The PDK used here is ASAP7 with modified .lib files: the timing, capacitance and power values were changed, while the .lef, .gds and wire RC files are unchanged. All results below are for the modified .lib, and differ from what the original PDK gives.

[src/rtl/bsg_fifo_rolly_replay_ctrl_pkg.sv]
// Shared types and helpers for the rollback-FIFO replay sequencer.
// Latency: n/a (declarations only).
// Backpressure: n/a.
package bsg_fifo_rolly_replay_pkg;

    typedef enum logic [1:0] {
        SEND   = 2'd0,
        WAIT   = 2'd1,
        REWIND = 2'd2,
        COMMIT = 2'd3
    } state_e;

    // The packet "last" flag rides in the top bit of each FIFO word.
    function automatic int last_bit_idx(input int width);
        return width - 1;
    endfunction

    // Counter width able to hold 0..max_val, never narrower than one bit.
    function automatic int cnt_width(input int max_val);
        return (max_val < 1) ? 1 : $clog2(max_val + 1);
    endfunction

endpackage

[src/rtl/bsg_fifo_rolly_replay_ctrl_if.sv]
// Consumer-side link of the replay sequencer: beat stream out, ready and ack/nack back.
// Latency: n/a (wires only).
// Backpressure: valid-then-ready on the beat stream; ack/nack are single-cycle pulses.
interface bsg_fifo_rolly_replay_ctrl_if #(
    parameter int width_p = 8
);
    logic [width_p-1:0] data_o;
    logic               v_o;
    logic               ready_i;
    logic               ack_v_i;
    logic               nack_v_i;

    modport master (
        output data_o,
        output v_o,
        input  ready_i,
        input  ack_v_i,
        input  nack_v_i
    );

    modport slave (
        input  data_o,
        input  v_o,
        output ready_i,
        output ack_v_i,
        output nack_v_i
    );
endinterface

[src/rtl/bsg_fifo_rolly_replay_ctrl_timer.sv]
// Response timer: saturating up-counter with synchronous clear, flags expiry at timeout_p-1.
// Latency: expired_o is combinational from the count register.
// Backpressure: none; counts whenever enabled.
module bsg_fifo_rolly_replay_timer #(
    parameter int timeout_p = 255
) (
    input  logic clk_i,
    input  logic reset_n_i,
    input  logic clear_i,
    input  logic en_i,
    output logic expired_o
);
    localparam int cnt_w_lp = $clog2(timeout_p + 1);

    logic [cnt_w_lp-1:0] cnt_q;

    // Count up while enabled, hold at all-ones, clear takes priority.
    always_ff @(posedge clk_i or negedge reset_n_i) begin
        if (!reset_n_i) begin
            cnt_q <= '0;
        end else if (clear_i) begin
            cnt_q <= '0;
        end else if (en_i && (cnt_q != {cnt_w_lp{1'b1}})) begin
            cnt_q <= cnt_q + cnt_w_lp'(1);
        end
    end

    assign expired_o = (cnt_q == cnt_w_lp'(timeout_p - 1));

endmodule

[src/rtl/bsg_fifo_rolly_replay_ctrl.sv]
// Read-side replay sequencer: streams one packet, awaits ack/nack, commits or rewinds the FIFO.
// Latency: data_o is a pass-through; response to next beat is 2 cycles.
// Backpressure: beats held while ready_i low; optional counters under BSG_FIFO_ROLLY_REPLAY_STATS_EN.
module bsg_fifo_rolly_replay_ctrl
    import bsg_fifo_rolly_replay_pkg::*;
#(
    parameter int width_p       = 8,
    parameter int timeout_p     = 255,
    parameter int max_retries_p = 3
) (
    input  logic                 clk_i,
    input  logic                 reset_n_i,
    input  logic [width_p-1:0]   fifo_data_i,
    input  logic                 fifo_v_i,
    output logic                 fifo_yumi_o,
    output logic                 fifo_r_incr_o,
    output logic                 fifo_r_rewind_o,
    output logic                 fifo_r_forward_o,
    bsg_fifo_rolly_replay_ctrl_if.master link,
    output logic                 drop_o,
    output logic                 spurious_o
`ifdef BSG_FIFO_ROLLY_REPLAY_STATS_EN
    ,
    output logic [31:0]          pkt_cnt_o,
    output logic [31:0]          replay_cnt_o,
    output logic [15:0]          drop_cnt_o
`endif
);
    localparam int last_lp    = last_bit_idx(width_p);
    localparam int retry_w_lp = cnt_width(max_retries_p);
    localparam logic [retry_w_lp-1:0] retry_max_lp = retry_w_lp'(max_retries_p);

    localparam logic [1:0] ST_SEND   = SEND;
    localparam logic [1:0] ST_WAIT   = WAIT;
    localparam logic [1:0] ST_REWIND = REWIND;
    localparam logic [1:0] ST_COMMIT = COMMIT;

    logic [1:0]            state_q, state_n;
    logic [retry_w_lp-1:0] retry_q, retry_n;
    logic                  drop_q, drop_n;
    logic                  spurious_q;
    logic                  expired;
    logic                  in_wait;
    logic                  fail;
    logic                  beat_v;
    logic                  beat_yumi;

    assign in_wait = (state_q == ST_WAIT);

    bsg_fifo_rolly_replay_timer #(
        .timeout_p(timeout_p)
    ) timer (
        .clk_i    (clk_i),
        .reset_n_i(reset_n_i),
        .clear_i  (!in_wait),
        .en_i     (in_wait),
        .expired_o(expired)
    );

    // fifo_v_i is raw from the FIFO, so gate it with reset to keep v_o low while reset is held.
    assign beat_v    = (state_q == ST_SEND) && fifo_v_i && reset_n_i;
    assign beat_yumi = beat_v && link.ready_i;

    // A nack wins over a simultaneous ack; the timeout only counts when nothing answered.
    assign fail = link.nack_v_i || (expired && !link.ack_v_i);

    // Next-state, retry accounting and the "this commit is a drop" flag.
    always_comb begin
        state_n = state_q;
        retry_n = retry_q;
        drop_n  = drop_q;
        case (state_q)
            ST_SEND: begin
                if (beat_yumi && fifo_data_i[last_lp]) begin
                    state_n = ST_WAIT;
                end
            end
            ST_WAIT: begin
                if (fail) begin
                    if (retry_q == retry_max_lp) begin
                        state_n = ST_COMMIT;
                        drop_n  = 1'b1;
                    end else begin
                        state_n = ST_REWIND;
                        retry_n = retry_q + retry_w_lp'(1);
                    end
                end else if (link.ack_v_i) begin
                    state_n = ST_COMMIT;
                    drop_n  = 1'b0;
                end
            end
            ST_REWIND: begin
                state_n = ST_SEND;
            end
            ST_COMMIT: begin
                state_n = ST_SEND;
                retry_n = '0;
                drop_n  = 1'b0;
            end
            default: begin
                state_n = ST_SEND;
                retry_n = '0;
                drop_n  = 1'b0;
            end
        endcase
    end

    // Control state registers.
    always_ff @(posedge clk_i or negedge reset_n_i) begin
        if (!reset_n_i) begin
            state_q <= ST_SEND;
            retry_q <= '0;
            drop_q  <= 1'b0;
        end else begin
            state_q <= state_n;
            retry_q <= retry_n;
            drop_q  <= drop_n;
        end
    end

    // Sticky flag for responses arriving when no packet is awaiting one.
    always_ff @(posedge clk_i or negedge reset_n_i) begin
        if (!reset_n_i) begin
            spurious_q <= 1'b0;
        end else if ((link.ack_v_i || link.nack_v_i) && !in_wait) begin
            spurious_q <= 1'b1;
        end
    end

    assign link.data_o      = fifo_data_i;
    assign link.v_o         = beat_v;
    assign fifo_yumi_o      = beat_yumi;
    assign fifo_r_incr_o    = 1'b0;
    assign fifo_r_rewind_o  = (state_q == ST_REWIND);
    assign fifo_r_forward_o = (state_q == ST_COMMIT);
    assign drop_o           = (state_q == ST_COMMIT) && drop_q;
    assign spurious_o       = spurious_q;

`ifdef BSG_FIFO_ROLLY_REPLAY_STATS_EN
    logic [31:0] pkt_cnt_q;
    logic [31:0] replay_cnt_q;
    logic [15:0] drop_cnt_q;

    // Wrapping event counters: delivered packets, replays, drops.
    always_ff @(posedge clk_i or negedge reset_n_i) begin
        if (!reset_n_i) begin
            pkt_cnt_q    <= '0;
            replay_cnt_q <= '0;
            drop_cnt_q   <= '0;
        end else begin
            if (fifo_r_forward_o && !drop_q) pkt_cnt_q    <= pkt_cnt_q + 32'd1;
            if (fifo_r_rewind_o)             replay_cnt_q <= replay_cnt_q + 32'd1;
            if (drop_o)                      drop_cnt_q   <= drop_cnt_q + 16'd1;
        end
    end

    assign pkt_cnt_o    = pkt_cnt_q;
    assign replay_cnt_o = replay_cnt_q;
    assign drop_cnt_o   = drop_cnt_q;
`endif

endmodule
[src/flat_wrapper.sv]
// flat-port wrapper written by rule: the top's interface ports become plain ports
module bsg_fifo_rolly_replay_ctrl_flat import bsg_fifo_rolly_replay_pkg::*;
#(
    parameter int width_p       = 8,
    parameter int timeout_p     = 255,
    parameter int max_retries_p = 3
)
  (clk_i, reset_n_i, fifo_data_i, fifo_v_i, fifo_yumi_o, fifo_r_incr_o, fifo_r_rewind_o, fifo_r_forward_o, drop_o, spurious_o, link_data_o, link_v_o, link_ready_i, link_ack_v_i, link_nack_v_i);
  bsg_fifo_rolly_replay_ctrl_if #(.width_p(width_p)) link_i ();
  input  logic clk_i;
  input  logic reset_n_i;
  input  logic [width_p-1:0] fifo_data_i;
  input  logic fifo_v_i;
  output logic fifo_yumi_o;
  output logic fifo_r_incr_o;
  output logic fifo_r_rewind_o;
  output logic fifo_r_forward_o;
  output logic drop_o;
  output logic spurious_o;
  output wire logic [$bits(link_i.data_o)-1:0] link_data_o;
  output wire logic [$bits(link_i.v_o)-1:0] link_v_o;
  input wire logic [$bits(link_i.ready_i)-1:0] link_ready_i;
  input wire logic [$bits(link_i.ack_v_i)-1:0] link_ack_v_i;
  input wire logic [$bits(link_i.nack_v_i)-1:0] link_nack_v_i;
  assign link_data_o = link_i.data_o;
  assign link_v_o = link_i.v_o;
  assign link_i.ready_i = link_ready_i;
  assign link_i.ack_v_i = link_ack_v_i;
  assign link_i.nack_v_i = link_nack_v_i;
  bsg_fifo_rolly_replay_ctrl #(.width_p(width_p), .timeout_p(timeout_p), .max_retries_p(max_retries_p)) u_core (.clk_i(clk_i), .reset_n_i(reset_n_i), .fifo_data_i(fifo_data_i), .fifo_v_i(fifo_v_i), .fifo_yumi_o(fifo_yumi_o), .fifo_r_incr_o(fifo_r_incr_o), .fifo_r_rewind_o(fifo_r_rewind_o), .fifo_r_forward_o(fifo_r_forward_o), .link(link_i), .drop_o(drop_o), .spurious_o(spurious_o));
endmodule
[config.mk]
export PLATFORM = asap7
export DESIGN_NAME = bsg_fifo_rolly_replay_ctrl_flat
export DESIGN_NICKNAME = d
export VERILOG_FILES = /design/src/rtl/bsg_fifo_rolly_replay_ctrl_pkg.sv /design/src/rtl/bsg_fifo_rolly_replay_ctrl_if.sv /design/src/rtl/bsg_fifo_rolly_replay_ctrl_timer.sv /design/src/rtl/bsg_fifo_rolly_replay_ctrl.sv /design/src/flat_wrapper.sv
export SDC_FILE = /design/constraint.sdc
export NUM_CORES = 1
export LEC_CHECK = 0
export BUFFER_PORTS_ARGS = -buffer_cell BUFx4_ASAP7_75t_R
export CAP_MARGIN = 0
export CORE_MARGIN = 1.2
export CORE_UTILIZATION = 47
export CORNER = TC
export CTS_CLUSTER_SIZE = 8
export DETAILED_ROUTE_END_ITERATION = 6
export PLACE_DENSITY = 0.74
export REMOVE_ABC_BUFFERS = 1
export SLEW_MARGIN = 30
export SYNTH_ARGS = -nofsm -noshare
export SYNTH_HDL_FRONTEND = slang
export SYNTH_SLANG_ARGS = --single-unit
export TC_NLDM_LIB_FILES = /design/modified/asap7sc7p5t_AO_RVT_TT_nldm_211120.lib /design/modified/asap7sc7p5t_INVBUF_RVT_TT_nldm_220122.lib /design/modified/asap7sc7p5t_OA_RVT_TT_nldm_211120.lib /design/modified/asap7sc7p5t_SIMPLE_RVT_TT_nldm_211120.lib /design/modified/asap7sc7p5t_SEQ_RVT_TT_nldm_220123.lib
[constraint.sdc]
# times in ps, capacitances in fF
create_clock -name clk_i -period 518 [get_ports clk_i]
set_input_delay 77.7 -clock clk_i [delete_from_list [all_inputs] [get_ports clk_i]]
set_output_delay 77.7 -clock clk_i [all_outputs]
set_load 0.5 [all_outputs]
[asap7_excerpts/config.mk]
# Excerpt of asap7/config.mk
# The design's config.mk overrides what is set with ?=.
export DONT_USE_CELLS          = *x1p*_ASAP7* *xp*_ASAP7*
export DONT_USE_CELLS          += SDF* ICG*
export IO_PLACER_H             ?= M4
export IO_PLACER_V             ?= M5
export PLACE_DENSITY ?= 0.60
export MIN_ROUTING_LAYER       ?= M2
export MIN_CLK_ROUTING_LAYER   ?= M4
export MAX_ROUTING_LAYER       ?= M7
[asap7_excerpts/tech.lef]
# Excerpt of asap7/lef/asap7_tech_1x_201209.lef
LAYER M2
  TYPE ROUTING ;
  DIRECTION HORIZONTAL ;
  WIDTH 0.018 ;
  PITCH 0.045 0.036 ;
END M2
LAYER M3
  TYPE ROUTING ;
  DIRECTION VERTICAL ;
  PITCH 0.036 ;
  WIDTH 0.018 ;
END M3
LAYER M4
  TYPE ROUTING ;
  DIRECTION HORIZONTAL ;
  PITCH 0.048 ;
  WIDTH 0.024 ;
END M4
LAYER M5
  TYPE ROUTING ;
  DIRECTION VERTICAL ;
  PITCH 0.048 ;
  WIDTH 0.024 ;
END M5
LAYER M6
  TYPE ROUTING ;
  DIRECTION HORIZONTAL ;
  PITCH 0.064 ;
  WIDTH 0.032 ;
END M6
LAYER M7
  TYPE ROUTING ;
  DIRECTION VERTICAL ;
  PITCH 0.064 ;
  WIDTH 0.032 ;
  TYPE ROUTING ;
  DIRECTION VERTICAL ;
END M7
# Excerpt of asap7/lef/asap7sc7p5t_28_R_1x_220121a.lef
SITE asap7sc7p5t
  CLASS CORE ;
  SIZE 0.054 BY 0.270 ;
END asap7sc7p5t
[asap7_excerpts/setRC.tcl]
# Excerpt of asap7/setRC.tcl
# Resistance in kohm and capacitance in fF, per um of wire. Final timing uses extracted values instead.
set_layer_rc -layer M2 -resistance 4.62311E-02 -capacitance 1.84542E-01
set_layer_rc -layer M3 -resistance 3.63251E-02 -capacitance 1.53955E-01
set_layer_rc -layer M4 -resistance 2.03083E-02 -capacitance 1.89434E-01
set_layer_rc -layer M5 -resistance 1.93005E-02 -capacitance 1.71593E-01
set_layer_rc -layer M6 -resistance 1.18619E-02 -capacitance 1.76146E-01
set_layer_rc -layer M7 -resistance 1.25311E-02 -capacitance 1.47030E-01
set_wire_rc -signal -resistance 3.23151E-02 -capacitance 1.73323E-01
set_wire_rc -clock -resistance 5.13971E-02 -capacitance 1.44549E-01
[asap7_excerpts/modified/cells.lib]
/* Modified .lib (not the original ASAP7 values) */
/* An excerpt, not the whole library; the values are the modified ones that the flow read. Cells:
   for some kinds of gate, the type with the most instances after synthesis of run 1. Some cells of
   the worst setup path after layout of run 1 are included. Delay tables are given for some arcs of
   that path, cut to the rows and columns near its slews and loads. Further tables are examples,
   with their first few index points only. Units and nominal conditions, the same in each file, are
   given once. Other cells, attributes and tables are omitted. */
/* /design/modified/asap7sc7p5t_AO_RVT_TT_nldm_211120.lib (modified) */
library (asap7sc7p5t_AO_RVT_TT_nldm_211120) {
  delay_model : table_lookup;
  capacitive_load_unit (1,ff);
  leakage_power_unit : "1pW";
  time_unit : "1ps";
  voltage_unit : "1V";
  nom_voltage : 0.7;
  lu_table_template (delay_template_7x7_x1) {
    variable_1 : input_net_transition;
    variable_2 : total_output_net_capacitance;
  }
  power_lut_template (power_template_7x7_x1) {
    variable_1 : input_transition_time;
    variable_2 : total_output_net_capacitance;
  }
  cell (AOI21x1_ASAP7_75t_R) {
    area : 0.11664;
    leakage_power () {
      value : 149.812;
    }
    pin (Y) {
      direction : output;
      function : "(!A1 * !B) + (!A2 * !B)";
      timing () {
        related_pin : "A1";
        timing_sense : negative_unate;
        timing_type : combinational;
        cell_rise (delay_template_7x7_x1) {
          index_1 ("5, 10, 20");
          index_2 ("0.36, 0.72, 1.44");
          values ( \
            "14.1453, 16.7906, 21.8736", \
            "16.3044, 18.9246, 24.038", \
            "19.526, 22.6803, 28.3626" \
          );
        }
      }
      internal_power () {
        related_pin : "B";
        when : "(!A1 * !A2)";
        rise_power (power_template_7x7_x1) {
          index_1 ("5, 10, 20");
          index_2 ("0.36, 0.72");
          values ( \
            "0.243511, 0.2473", \
            "0.237996, 0.242708", \
            "0.237744, 0.237685" \
          );
        }
      }
    }
    pin (A1) {
      direction : input;
      capacitance : 0.967892;
    }
    pin (A2) {
      direction : input;
      capacitance : 0.838061;
    }
    pin (B) {
      direction : input;
      capacitance : 0.986902;
    }
  }
}
/* /design/modified/asap7sc7p5t_INVBUF_RVT_TT_nldm_220122.lib (modified) */
library (asap7sc7p5t_INVBUF_RVT_TT_nldm_211120) {
  lu_table_template (delay_template_7x7_x1) {
    variable_1 : input_net_transition;
    variable_2 : total_output_net_capacitance;
  }
  power_lut_template (power_template_7x7_x1) {
    variable_1 : input_transition_time;
    variable_2 : total_output_net_capacitance;
  }
  cell (BUFx2_ASAP7_75t_R) {
    area : 0.0729;
    leakage_power () {
      value : 175.99;
    }
    pin (Y) {
      direction : output;
      function : "A";
      internal_power () {
        related_pin : "A";
        rise_power (power_template_7x7_x1) {
          index_1 ("5, 10, 20");
          index_2 ("1.44, 2.88");
          values ( \
            "0.253738, 0.265872", \
            "0.248416, 0.259543", \
            "0.237339, 0.244442" \
          );
        }
      }
    }
    pin (A) {
      direction : input;
      capacitance : 0.45948;
    }
  }
  cell (BUFx4_ASAP7_75t_R) {
    area : 0.10206;
    pin (Y) {
      direction : output;
      function : "A";
      timing () {
        related_pin : "A";
        timing_sense : positive_unate;
        timing_type : combinational;
        cell_rise (delay_template_7x7_x1) {
          index_1 ("10, 20, 40");
          index_2 ("2.88, 5.76, 11.52");
          values ( \
            "36.5887, 42.3383, 51.6021", \
            "41.727, 47.211, 56.59", \
            "51.2793, 56.7639, 66.1856" \
          );
        }
      }
    }
    pin (A) {
      direction : input;
      capacitance : 0.463326;
    }
  }
  cell (INVx1_ASAP7_75t_R) {
    area : 0.04374;
    leakage_power () {
      value : 73.6687;
    }
    pin (Y) {
      direction : output;
      function : "!A";
      timing () {
        related_pin : "A";
        timing_sense : negative_unate;
        timing_type : combinational;
        cell_rise (delay_template_7x7_x1) {
          index_1 ("5, 10");
          index_2 ("0.72, 1.44");
          values ( \
            "7.25251, 10.3333", \
            "9.13433, 12.1967" \
          );
        }
      }
    }
    pin (A) {
      direction : input;
      capacitance : 0.446348;
    }
  }
}
/* /design/modified/asap7sc7p5t_OA_RVT_TT_nldm_211120.lib (modified) */
library (asap7sc7p5t_OA_RVT_TT_nldm_211120) {
  lu_table_template (delay_template_7x7_x1) {
    variable_1 : input_net_transition;
    variable_2 : total_output_net_capacitance;
  }
  cell (OA211x2_ASAP7_75t_R) {
    area : 0.11664;
    leakage_power () {
      value : 128.341;
    }
    pin (Y) {
      direction : output;
      function : "(A1 * B * C) + (A2 * B * C)";
      timing () {
        related_pin : "A1";
        timing_sense : positive_unate;
        timing_type : combinational;
        cell_rise (delay_template_7x7_x1) {
          index_1 ("5, 10");
          index_2 ("1.44, 2.88, 5.76");
          values ( \
            "29.9566, 34.724, 42.6837", \
            "31.5611, 36.3345, 44.2848" \
          );
        }
      }
    }
    pin (A1) {
      direction : input;
      capacitance : 0.458806;
    }
    pin (A2) {
      direction : input;
      capacitance : 0.485894;
    }
    pin (B) {
      direction : input;
      capacitance : 0.370183;
    }
    pin (C) {
      direction : input;
      capacitance : 0.380187;
    }
  }
}
/* /design/modified/asap7sc7p5t_SIMPLE_RVT_TT_nldm_211120.lib (modified) */
library (asap7sc7p5t_SIMPLE_RVT_TT_nldm_211120) {
  lu_table_template (delay_template_7x7_x1) {
    variable_1 : input_net_transition;
    variable_2 : total_output_net_capacitance;
  }
  cell (AND2x2_ASAP7_75t_R) {
    area : 0.08748;
    leakage_power () {
      value : 217.19;
    }
    pin (Y) {
      direction : output;
      function : "(A * B)";
      timing () {
        related_pin : "B";
        timing_sense : positive_unate;
        timing_type : combinational;
        cell_rise (delay_template_7x7_x1) {
          index_1 ("10, 20, 40");
          index_2 ("1.44, 2.88");
          values ( \
            "34.5089, 40.4217", \
            "39.5078, 45.377", \
            "47.8644, 53.8771" \
          );
        }
      }
    }
    pin (A) {
      direction : input;
      capacitance : 0.483326;
    }
    pin (B) {
      direction : input;
      capacitance : 0.526322;
    }
  }
  cell (AND4x2_ASAP7_75t_R) {
    area : 0.11664;
    pin (Y) {
      direction : output;
      function : "(A * B * C * D)";
      timing () {
        related_pin : "A";
        timing_sense : positive_unate;
        timing_type : combinational;
        cell_rise (delay_template_7x7_x1) {
          index_1 ("20, 40, 80");
          index_2 ("1.44, 2.88");
          values ( \
            "59.5999, 67.3845", \
            "69.2505, 76.965", \
            "83.9234, 91.8065" \
          );
        }
      }
    }
    pin (A) {
      direction : input;
      capacitance : 0.594102;
    }
    pin (B) {
      direction : input;
      capacitance : 0.551155;
    }
    pin (C) {
      direction : input;
      capacitance : 0.548683;
    }
    pin (D) {
      direction : input;
      capacitance : 0.565816;
    }
  }
  cell (NAND2x1_ASAP7_75t_R) {
    area : 0.08748;
    leakage_power () {
      value : 130.467;
    }
    pin (Y) {
      direction : output;
      function : "(!A) + (!B)";
      timing () {
        related_pin : "A";
        timing_sense : negative_unate;
        timing_type : combinational;
        cell_rise (delay_template_7x7_x1) {
          index_1 ("5, 10, 20");
          index_2 ("0.72, 1.44, 2.88");
          values ( \
            "12.6601, 16.2764, 23.3298", \
            "14.7528, 18.4879, 25.5178", \
            "19.2159, 22.8805, 29.9975" \
          );
        }
      }
    }
    pin (A) {
      direction : input;
      capacitance : 0.732735;
    }
    pin (B) {
      direction : input;
      capacitance : 0.732845;
    }
  }
  cell (NOR2x1_ASAP7_75t_R) {
    area : 0.08748;
    leakage_power () {
      value : 137.045;
    }
    pin (Y) {
      direction : output;
      function : "(!A * !B)";
      timing () {
        related_pin : "A";
        timing_sense : negative_unate;
        timing_type : combinational;
        cell_rise (delay_template_7x7_x1) {
          index_1 ("5, 10, 20");
          index_2 ("0.72, 1.44");
          values ( \
            "15.7635, 20.5287", \
            "18.3173, 23.1201", \
            "22.372, 27.7164" \
          );
        }
      }
    }
    pin (A) {
      direction : input;
      capacitance : 1.01137;
    }
    pin (B) {
      direction : input;
      capacitance : 1.02735;
    }
  }
  cell (OR2x2_ASAP7_75t_R) {
    area : 0.08748;
    leakage_power () {
      value : 168.208;
    }
    pin (Y) {
      direction : output;
      function : "(A) + (B)";
      timing () {
        related_pin : "A";
        timing_sense : positive_unate;
        timing_type : combinational;
        cell_rise (delay_template_7x7_x1) {
          index_1 ("5, 10, 20");
          index_2 ("1.44, 2.88, 5.76");
          values ( \
            "26.1661, 30.9373, 39.4724", \
            "28.6611, 33.4548, 41.9938", \
            "33.4233, 38.1552, 46.6907" \
          );
        }
      }
    }
    pin (A) {
      direction : input;
      capacitance : 0.481381;
    }
    pin (B) {
      direction : input;
      capacitance : 0.494726;
    }
  }
  cell (TIEHIx1_ASAP7_75t_R) {
    area : 0.04374;
    leakage_power () {
      value : 0.762845;
    }
    pin (H) {
      direction : output;
      function : "1";
    }
  }
}
/* /design/modified/asap7sc7p5t_SEQ_RVT_TT_nldm_220123.lib (modified) */
library (asap7sc7p5t_SEQ_RVT_TT_nldm_220123) {
  lu_table_template (delay_template_7x7) {
    variable_1 : input_net_transition;
    variable_2 : total_output_net_capacitance;
  }
  power_lut_template (passive_power_template_7x1) {
    variable_1 : input_transition_time;
  }
  cell (DFFASRHQNx1_ASAP7_75t_R) {
    area : 0.37908;
    leakage_power () {
      value : 444.375;
    }
    pin (QN) {
      direction : output;
      function : "IQN";
      timing () {
        related_pin : "CLK";
        timing_sense : non_unate;
        timing_type : rising_edge;
        cell_rise (delay_template_7x7) {
          index_1 ("10, 20, 40");
          index_2 ("2.88, 5.76, 11.52");
          values ( \
            "82.0784, 99.4312, 129.294", \
            "86.2155, 103.562, 133.45", \
            "93.0716, 110.423, 140.281" \
          );
        }
      }
    }
    pin (CLK) {
      direction : input;
      capacitance : 0.495302;
      internal_power () {
        when : "(!D * !RESETN * !SETN * !QN)";
        rise_power (passive_power_template_7x1) {
          index_1 ("5, 10");
          values ( \
            "0.269684, 0.266749" \
          );
        }
      }
    }
    pin (D) {
      direction : input;
      capacitance : 0.600997;
    }
    pin (RESETN) {
      direction : input;
      capacitance : 0.791575;
    }
    pin (SETN) {
      direction : input;
      capacitance : 1.15501;
    }
    ff (IQN,IQNN) {
      clear : "!SETN";
      clocked_on : "CLK";
      next_state : "!D";
      preset : "!RESETN";
    }
  }
}
# results with the modified .lib
Word level (Yosys, flattened, before mapping)
Cells that the tools add are included.
Widths: inputs -> output; s select.
{ "word_totals": {"mem_count": 0, "romBits": 0, "out_inout_bits": 15, "input_bits": 14, "ram_bits": 0, "latch_bits": 0, "wordCells": 51, "register_bits": 14} }
{ "op_classes": {"n_lt_le_gt_ge": 0, "n_eq_ne": 12, "reduce_logical": 18, "n_shift": 0, "n_mux": 14, "n_mul": 0, "n_div": 0, "n_bitwise": 0, "n_addsub": 2} }
{ "ops": {"columns": ["op", "n"], "rows": [
  ["$mux 8", 2],
  ["$mux 2", 5],
  ["$add 8x1->8 const B", 1],
  ["$eq 8x8->1 const B", 1],
  ["$logic_and 1x1->1", 8],
  ["$ne 2x2->1 const B", 4],
  ["$ne 8x8->1 const B", 1],
  ["$eq 2x2->1 const B", 3],
  ["$ne 3x3->1 const B", 2],
  ["$pmux 2 s3", 1],
  ["$reduce_and 3->1", 2],
  ["$mux 1", 4],
  ["$pmux 2 s2", 1],
  ["$add 2x1->2 const B", 1],
  ["$eq 2x1->1 const B", 1],
  ["$logic_not 1->1", 2],
  ["$logic_not 2->1", 1],
  ["$logic_or 1x1->1", 2],
  ["$pmux 1 s2", 1],
  ["$reduce_and 2->1", 1],
  ["$reduce_bool 2->1", 1],
  ["$reduce_or 2->1", 1]
]} }

Depth between registers and ports, before layout
Gate-level depths: netlist of run 1.
{ "logic_depth": {"ltp_word": 7, "ltp_mapped": 6, "mapped_depth_nobuf": 4} }

Hierarchy
From an unflattened synthesis of run 1, not the netlist that was laid out.
{ "unflattened": {"hier_cells": 95, "hier_area_um2": 12.510} }
{ "by_module_without_submodules": {"columns": ["mod", "cells_each", "area_per_inst_um2", "seq_area_each_um2", "n_inst"], "rows": [
  ["bsg_fifo_rolly_replay_timer", 45, 6.503, 3.033, 1],
  ["bsg_fifo_rolly_replay_ctrl", 50, 6.007, 2.274, 1]
]} }

Worst setup path before layout of run 1
OpenSTA, ideal clock, no wires.
{ "synth_timing": {"kind": "reg-to-reg", "start": "register u_core.timer.cnt_q[5]", "end": "register u_core.drop_q", "period_less_slack_ps": 374.7, "setup_time_ps": 10.6, "arrival_ps": 364.1, "slack_ps": 143.3, "n_path_buf": 1, "path_stages_with_launch": 6, "t_required_ps": 507.4, "cell_sequence": "DFFASRHQNx1 OR4x1 OR4x1 AO221x1 AO32x1 BUFx3"} }
{ "synth_between": {"elab_chain_cells": 5, "word_cells_on_any_way": 8, "classes_between": "eq/ne: 3; mux: 2; reduce/logical: 3"} }
{ "synth_rtl": {"columns": ["item", "line_no", "source"], "rows": [
  ["start, declared", "bsg_fifo_rolly_replay_ctrl_timer.sv:15", "logic [cnt_w_lp-1:0] cnt_q;"],
  ["start signal, assigned", "bsg_fifo_rolly_replay_ctrl_timer.sv:24", "cnt_q <= cnt_q + cnt_w_lp'(1);"],
  ["$eq 8x8->1 (*)", "bsg_fifo_rolly_replay_ctrl_timer.sv:28", "assign expired_o = (cnt_q == cnt_w_lp'(timeout_p - 1));"],
  ["$logic_and 1x1->1 (*)", "bsg_fifo_rolly_replay_ctrl.sv:65", "assign fail = link.nack_v_i || (expired && !link.ack_v_i);"],
  ["$logic_or 1x1->1 (*)", "bsg_fifo_rolly_replay_ctrl.sv:65", null],
  ["$ne 3x3->1 (no source line) or $mux 1 (tied branches)", null, null],
  ["$reduce_and 3->1 (no source line) or $pmux 1 s2 (tied branches)", null, null],
  ["end signal, assigned", "bsg_fifo_rolly_replay_ctrl.sv:117", "drop_q <= drop_n;"],
  ["end, declared", "bsg_fifo_rolly_replay_ctrl.sv:40", "logic drop_q, drop_n;"]
]} }
Every way passes the cells marked *; elsewhere a longest branch is shown, timed or not.
A chain may end at the register's enable or synchronous reset.

Final worst setup path of run 1
{ "layout_timing": {"start": "register u_core.state_q[1]", "end": "output port fifo_yumi_o"} }
{ "layout_between": {"elab_chain_cells": 4} }
{ "layout_rtl": {"columns": ["item", "line_no", "source"], "rows": [
  ["start, declared", "bsg_fifo_rolly_replay_ctrl.sv:38", "logic [1:0] state_q, state_n;"],
  ["start signal, assigned", "bsg_fifo_rolly_replay_ctrl.sv:115", "state_q <= state_n;"],
  ["$logic_not 2->1", "bsg_fifo_rolly_replay_ctrl.sv:61", "assign beat_v = (state_q == ST_SEND) && fifo_v_i && reset_n_i;"],
  ["$logic_and 1x1->1 (2 in series)", "bsg_fifo_rolly_replay_ctrl.sv:61", null],
  ["$logic_and 1x1->1", "bsg_fifo_rolly_replay_ctrl.sv:62", "assign beat_yumi = beat_v && link.ready_i;"],
  ["end, declared", "flat_wrapper.sv:14", "output logic fifo_yumi_o;"]
]} }
No other way between the ends.

The excerpt's cells in the synthesized netlist of run 1
{ "synth_cell_usage": {"columns": ["cell", "n", "area_um2"], "rows": [
  ["DFFASRHQNx1", 14, 5.307],
  ["BUFx2", 13, 0.948],
  ["INVx1", 10, 0.437],
  ["AOI21x1", 5, 0.583],
  ["OA211x2", 5, 0.583],
  ["NOR2x1", 5, 0.437],
  ["OR2x2", 5, 0.437],
  ["NAND2x1", 4, 0.350],
  ["AND2x2", 3, 0.262],
  ["AND4x2", 1, 0.117],
  ["TIEHIx1", 1, 0.044],
  ["types not in the excerpt (11)", 28, 2.683],
  ["total", 94, 12.189]
]} }

Worst setup path after layout of run 1, arc by arc
Loads are pin plus wire capacitance. Wire resistance can move a delay away from a plain table lookup.
{ "layout_path_start": {"kind": "reg-to-output", "launch_clock_arrival_ps": 60.9} }
{ "layout_arcs": {"columns": ["cell", "arc", "edge_in_out", "input_wire_delay_ps", "input_slew_ps", "output_load_fF", "arc_delay_ps", "out_arrival_ps"], "rows": [
  ["DFFASRHQNx1", "CLK -> QN", "rise -> rise", 0.0, 35.4, 5.54, 107.3, 168.2],
  ["AND4x2", "A -> Y", "rise -> rise", 0.2, 77.5, 1.14, 81.4, 249.7],
  ["AND2x2", "B -> Y", "rise -> rise", 0.1, 26.8, 1.20, 41.3, 291.1],
  ["BUFx4", "A -> Y", "rise -> rise", 0.1, 18.0, 0.99, 37.0, 328.2]
]} }
{ "layout_path_end": {"arrival_ps": 328.3, "t_required_ps": 440.3, "slack_ps": 112.0} }

# results with the modified .lib
==> metrics.md, run 1 <==
| Metric | Value |
|---|---|
| Number of instances in the synthesized netlist | 94 |
| Layout fillers | 138 |
| Number of inserted diodes | 0 |
| CTS root buf | BUFx2_ASAP7_75t_R |
| Pin count of the biggest net entering global routing | 16 |
| CTS Buf Count | 3 |
| Result of the run | complete, no violations |
| Commonest non-fill, non-tap cells in the layout | DFFASRHQNx1_ASAP7_75t_R (14), TIEHIx1_ASAP7_75t_R (14), BUFx4_ASAP7_75t_R (13), INVx1_ASAP7_75t_R (10) |
| Worst slack at placement | about 160 ps |
| Inst Count DP | 139 |
| Critical path data arrival time | 328 ps |
| Classification of the worst setup path | flip-flop to output pin |
| Worst clock skew on the final layout | roughly 4.5 ps |
| Count of unique library cells instantiated by Yosys | 22 |
| Port bufs | 13 |
| Per-cell routed wire length | between 1 and 1.5 um |
| Top layer in use | M6 |
| Time the final worst path needs with I/O delays and setup | 406.0 ps |
| Source of the worst register-to-register timing path | u_core.timer.cnt_q[5] |
| Xor-xnor portion of the synthesized cell area | 0% |
| Routability-driven placement congestion ratio | 0.4656 |
| Type of the worst min-delay path | input pin to asynchronous set/reset pin |
| First-pass GRT wire length | roughly 330 um |
| Worst-path clk slew | 37 ps |
| Fraction of final layout cells sized beyond drive strength 1 | 29.25% |
| Mean Syn Cell Area | 0.1297 sq um |
| Post-route cell area | 14.06 sq um |
| TritonCTS clock tree | built |
| CTS sink cnt | 14 |
| Number of global-route vias before repair | roughly 800 |
| Synth area leader | DFFASRHQNx1_ASAP7_75t_R |
| LEAKAGE | between 10 and 15 nW |
| Adder-cell share of the synthesized area | 0% |
| DR WL M3 | 91 um |
| First drt pass iteration count | 2 |
| P&R area growth vs syn | 15.31% |
| Buffer depth of the longest clock path | 2 |
| Final critical-path share of the clock period | 78.38% |
| WL M2 | 75 um |
| Remaining max-slew budget at the tightest pin | 75.29% |
| Unrepaired setup endpoints after global routing | no |
| Slew of the pin with the lowest slew margin | 79.07 ps |
| Die W | 7.492 um |
| Core occupancy in the finished layout | 57.59% |
| Hpwl dp | between 150 and 200 um |
| Via-per-instance ratio | 5.894 |
| Least setup slack across all paths after layout | 112.0 ps |
| Hold violation total from the final report | 0 |
| Total global routing track utilization | between 4 and 5% |
| H-tree depth reported by CTS | 1 |
| Worst Setup Start Kind | flip-flop |
| Area of the core | 24.41 sq um |
| Total wire length | 197 um |
| Gates resized, CTS repair | 0 |
| DRC marker count from the first detailed-route iteration | 9 |
| Maximum capacitance violations | 0 |
| Worst-skew pair later-pin latency | 62 ps |
| Maximum achievable frequency | 2.463 GHz |
| Highest net fanout along the worst path | 8 |
| IR Drop Worst-Case VDD | approximately 2500 uV |
| Cell area reported after detailed placement | 13.84 sq um |
| Setup TNS after final layout | 0 ps |
| Top-area cell type share of the netlist area | 43.54% |
| Overall via count from detail_route | 837 |
| Power density of the placed cells | 5950 nW/um^2 |
| Initial cell density of the core | 49.94% |
| Final slew viol count | 0 |
| FF+latch count, synth | 14 |
| Worst setup EP type | output pin |
| Buffers inserted during post-CTS setup optimization | 0 |
| Final Non-Filler Cells | ~140 |
| Data required time at the worst endpoint | about 440 ps |
| Share of the synthesized area in compound gates (AO/OA/AOI/OAI) | between 15 and 20% |
| Area contributors post-synth | DFFASRHQNx1_ASAP7_75t_R (44%), BUFx2_ASAP7_75t_R (7.8%), AOI21x1_ASAP7_75t_R (4.8%) |
| IO Count | 29 |
| Proportion of synthesized chip area in sequential cells | 43.54% |
| Simple-gate share of the synthesized area | 23.21% |
| Number of remaining DRC errors | 0 |
| # setup viols final | 0 |
| Count of warnings emitted by yosys | 1 |
| Num rows | 18 |
| Dominant combinational cell family by area after synthesis | simple AND/OR/NAND/NOR gates |
| Remaining global-route overflow | 0 |
| Post-CTS Hold Fix Bufs | 0 |
| Die Outline Area | about 56 sq um |
| Die Y-Extent | 7.492 um |
| Count of nets left with antenna violations after detail routing | 0 |
| M4 layer wire length in the routed design | 15 um |
| Crit. Startpoint | u_core.state_q[1] |
| Number of nets in the finished design | 122 |
| Post-synthesis instance area | 12.19 sq um |
==> final timing paths <==
| path | to | slack [ps] | cells past startpoint |
|---|---|---|---|
| setup reg to reg | u_core.retry_q[1] | 151 | 4 |
| setup / recovery | fifo_yumi_o | 112 | 3 |
| hold reg to reg | u_core.spurious_o | 65 | 1 |
| min in group clk_i | u_core.spurious_o | 65 | 1 |
| hold / removal | u_core.retry_q[0] | 17 | 1 |
| max in group asynchronous | u_core.timer.cnt_q[7] | 478 | 1 |
==> cell usage after synthesis, drive strengths merged <==
cell and instances:
DFFASRHQN 14, NOR2 5, OR5 1, TIEHI 1
OR4 4, BUF 17, AO32 1, AND3 3
INV 10, AND4 1, NAND2 4, OR2 5
AO21 4, AND2 3, OA211 5, OA21 1
AO221 1, OR3 5, AOI21 5, TIELO 1
OAI21 3
==> flip-flops by register name, indices dropped and copies added, names as in the netlist <==
signal and cells:
u_core.state_q 2, u_core.timer.cnt_q 8, u_core.spurious_o 1, u_core.retry_q 2, u_core.drop_q 1
==> layout make-up <==
class | count | area (sq um) | area share (%)
Inverter | 10 | 0.4374 | 3.112
Tie cell | 15 | 0.6561 | 4.668
Sequential cell | 14 | 5.307 | 37.76
Tap cell | 36 | 1.050 | 7.469
Multi-Input combinational cell | 51 | 5.059 | 36.00
Timing Repair Buffer | 13 | 1.327 | 9.440
Clock buffer | 3 | 0.2187 | 1.556
==> where the power goes <==
part / switching, mW / total, mW / leakage [nW] / internal, mW
combinational: 0.0118 / 0.0260 / 8.71 / 0.0142
sequential: 0.00812 / 0.0390 / 3.30 / 0.0309
clock: 0.00995 / 0.0187 / 0.264 / 0.00870
total: 0.0299 / 0.0836 / 12.3 / 0.0537
==> stage by stage <==
step / power [mW] / hold WS (ps)
5_1_grt: 0.08690 / 16.19
2_1_floorplan: 0.05684 / 51.67
4_1_cts: 0.08385 / 17.94
3_3_place_gp: 0.06584 / 66.83
3_5_place_dp: 0.06598 / 68.26
6_report: 0.08363 / 17.12
==> metal layers <==
| metal | up-vias | GRT usage, % |
|---|---|---|
| M7 | - | 0 |
| M6 | 0 | 0.8889 |
| M5 | 8 | 1.782 |
| M4 | 21 | 1.593 |
| M3 | 45 | 8.815 |
| M2 | 451 | 8.892 |
| M1 | 312 | - |
==> worst max-delay path, stage by stage, from the launching register on <==
cell	delay, ps
DFFASRHQNx1_ASAP7_75t_R	107
AND4x2_ASAP7_75t_R	81
AND2x2_ASAP7_75t_R	41
BUFx4_ASAP7_75t_R	37
==> cells by family after synthesis <==
logic type / after synthesis
other: 2
AND/OR/NAND/NOR: 31
AO/OA/AOI/OAI: 20
flip-flops: 14
buffers and inverters: 27
(Power assumes the default switching activity.)
==> run 2, diff against run 1 <==
- clock period: 518 -> 380 ps (I/O delays scaled with it)
# results with the modified .lib
==> run 2 against run 1 <==
  * Count of clock-buffer cells in the layout rose by 1
  * Global-route usage grew 0.19 points
  * Critical path depth up 1
  * Final cell count up 5.6%
  * Highest routed layer unchanged
==> metrics.md, run 2 (same netlist as run 1, synthesis figures left out) <==
| Metric | Value |
|---|---|
| Result of the run | complete, no violations |
| P_sw | 0.04304 mW (+44%) |
| Power share of the sequential group | 36.8% (-9.8 points) |
| Area of the core | 24.41 sq um (unchanged) |
| Slew of the pin with the lowest slew margin | 65.28 ps (-13.79 ps) |
| Type of the worst min-delay path | input pin to asynchronous set/reset pin |
| Worst clock skew on the final layout | 4.849 ps (+0.3771 ps) |
| Buffer depth of the longest clock path | 2 (unchanged) |
| Via-per-instance ratio | 5.713 (-3.1%) |
| Worst slack at placement | 39.65 ps (-120.3 ps) |
| Per-cell routed wire length | 1.373 um (-1.0%) |
| Switch share | 32.20% (-3.5 points) |
| Initial cell density of the core | 49.94% (unchanged) |
| Setup TNS after final layout | 0 ps (unchanged) |
| Highest net fanout along the worst path | 4 (-4) |
| Number of nets in the finished design | 129 (+5.7%) |
| Layout fillers | 140 (+1.4%) |
| Final critical-path share of the clock period | 92.47% |
| Unrepaired setup endpoints after global routing | no |
| H-tree depth reported by CTS | 1 (unchanged) |
| IO Count | 29 (unchanged) |
| Worst setup EP type | flip-flop |
| Commonest non-fill, non-tap cells in the layout | DFFASRHQNx1_ASAP7_75t_R (14), TIEHIx1_ASAP7_75t_R (14), BUFx4_ASAP7_75t_R (13), INVx1_ASAP7_75t_R (10), BUFx3_ASAP7_75t_R (6) |
| Critical path data arrival time | 390 ps (+62 ps) |
| Die Outline Area | 56.13 sq um (unchanged) |
| LEAKAGE | 14.28 nW (+16%) |
| Remaining max-slew budget at the tightest pin | 79.60% (+4.3 points) |
| TritonCTS clock tree | built |
| Classification of the worst setup path | flip-flop to flip-flop |
| Post-route cell area | 14.87 sq um (+5.8%) |
| Total wire length | 206 um (+4.6%) |
| Post-CTS Hold Fix Bufs | 0 (unchanged) |
| CTS Buf Count | 3 (unchanged) |
| IR Drop Worst-Case VDD | 3447 uV (+38%) |
| Least setup slack across all paths after layout | 28.63 ps (-83.35 ps) |
| Largest registers | u_core.timer.cnt_q x8, u_core.retry_q x2, u_core.state_q x2 |
| CTS root buf | BUFx2_ASAP7_75t_R |
| Power share of the clock group | 27.2% (+4.9 points) |
| Remaining global-route overflow | 0 (unchanged) |
| Worst-path clk slew | 39 ps (+3 ps) |
| Hold violation total from the final report | 0 (unchanged) |
| Die W | 7.492 um (unchanged) |
| Data required time at the worst endpoint | 419 ps (-21 ps) |
| Maximum achievable frequency | 2.846 GHz |
| Total global routing track utilization | 4.620% (+0.19 points) |
| Fraction of final layout cells sized beyond drive strength 1 | 34.21% (+5.0 points) |
| Time the final worst path needs with I/O delays and setup | 351.4 ps |
| P&R area growth vs syn | 22.01% |
| Hpwl dp | 160 um (+4.8%) |
| Num rows | 18 (unchanged) |
| Count of nets left with antenna violations after detail routing | 0 (unchanged) |
| First-pass GRT wire length | 342 um (+3.0%) |
| Worst Setup Start Kind | flip-flop |
| Port bufs | 13 (unchanged) |
| Power density of the placed cells | 8988 nW/um^2 (+51%) |
| Overall via count from detail_route | 857 (+2.4%) |
| Biggest register | u_core.timer.cnt_q |
| Die Y-Extent | 7.492 um (unchanged) |
| Routability-driven placement congestion ratio | 0.4686 (+0.64%) |
| Pin count of the biggest net entering global routing | 15 (-1) |
| Maximum capacitance violations | 0 (unchanged) |
| Cell area reported after detailed placement | 14.19 sq um (+2.5%) |
| Internal Power | 0.09062 mW (+69%) |
| Combinational share of power | 36.0% (+4.9 points) |
| # setup viols final | 0 (unchanged) |
| DRC marker count from the first detailed-route iteration | 19 (+10) |
| Number of global-route vias before repair | 803 (+2.3%) |
| Max reg flops | 8 (unchanged) |
| Final slew viol count | 0 (unchanged) |
| Number of remaining DRC errors | 0 (unchanged) |
| Worst-skew pair later-pin latency | 63 ps (about the same) |
| Number of inserted diodes | 0 (unchanged) |
| First drt pass iteration count | 2 (unchanged) |
| CTS sink cnt | 14 (unchanged) |
## run 2: cell count changes in the layout (fill, tap and decap cells not counted), sizes merged
cell,delta
BUF,+8
## run 2: repair_timing
action,CTS,global route
setup buffers,3,0
endpoints found under the setup margin,1,0
resized for setup,0,0
## run 2: power groups by stage
stage                     Clock (mW)  Combinational [mW]  Sequential [mW]
final                         0.0364              0.0481           0.0491
after global routing          0.0380              0.0508           0.0498
after CTS                     0.0369              0.0485           0.0492
after detailed placement           0              0.0376           0.0536
after global placement             0              0.0375           0.0535
after floorplan                    0              0.0248           0.0527
## run 2: area by class of cell
class	count	area, sq um	share of cell area, %
multi-input combinational	51	5.059	34.02
clock buffer	4	0.3645	2.451
tap	36	1.050	7.059
sequential	14	5.307	35.69
timing repair buffer	20	1.997	13.43
inverter	10	0.4374	2.941
tie	15	0.6561	4.412
## run 2: final timing paths
path	slack [ps]	from	to	cells after the start
max	29	u_core.timer.cnt_q[4]	u_core.retry_q[1]	4
min	22	reset_n_i	u_core.state_q[0]	2
max reg2reg	29	u_core.timer.cnt_q[4]	u_core.retry_q[1]	4
min reg2reg	65	u_core.spurious_o	u_core.spurious_o	1
max in group asynchronous	333	reset_n_i	u_core.timer.cnt_q[3]	2
min in group clk_i	46	link_nack_v_i	u_core.spurious_o	3
## run 2: stage by stage
step | total power [mW] | hold WS, ps | cells | util, %
2_1_floorplan | 0.07748 | 30.97 | 90 | -
3_3_place_gp | 0.09096 | 66.99 | 143 | 58.12
3_5_place_dp | 0.09117 | 67.81 | 143 | 58.12
4_1_cts | 0.1345 | 23.42 | 150 | 60.93
5_1_grt | 0.1386 | 22.35 | 150 | 60.93
6_report | 0.1337 | 22.19 | 150 | 60.93
## run 2: metal layers
| layer | up-vias | share of wire, % | wire length, um | track usage (%) |
|---|---|---|---|---|
| M3 | 50 | 47 | 97 | 9.366 |
| M1 | 327 | - | - | - |
| M6 | 0 | 0.97 | 2 | 0.8889 |
| M5 | 10 | 6.3 | 13 | 1.930 |
| M7 | - | 0 | 0 | 0 |
| M2 | 452 | 36 | 74 | 9.337 |
| M4 | 18 | 8.7 | 18 | 1.303 |
## run 2: critical path: stages (launching register included)
cell and delay [ps]:
DFFASRHQNx1_ASAP7_75t_R 93, OR4x1_ASAP7_75t_R 72, OR5x1_ASAP7_75t_R 86, AO21x1_ASAP7_75t_R 51, AOI21x1_ASAP7_75t_R 24
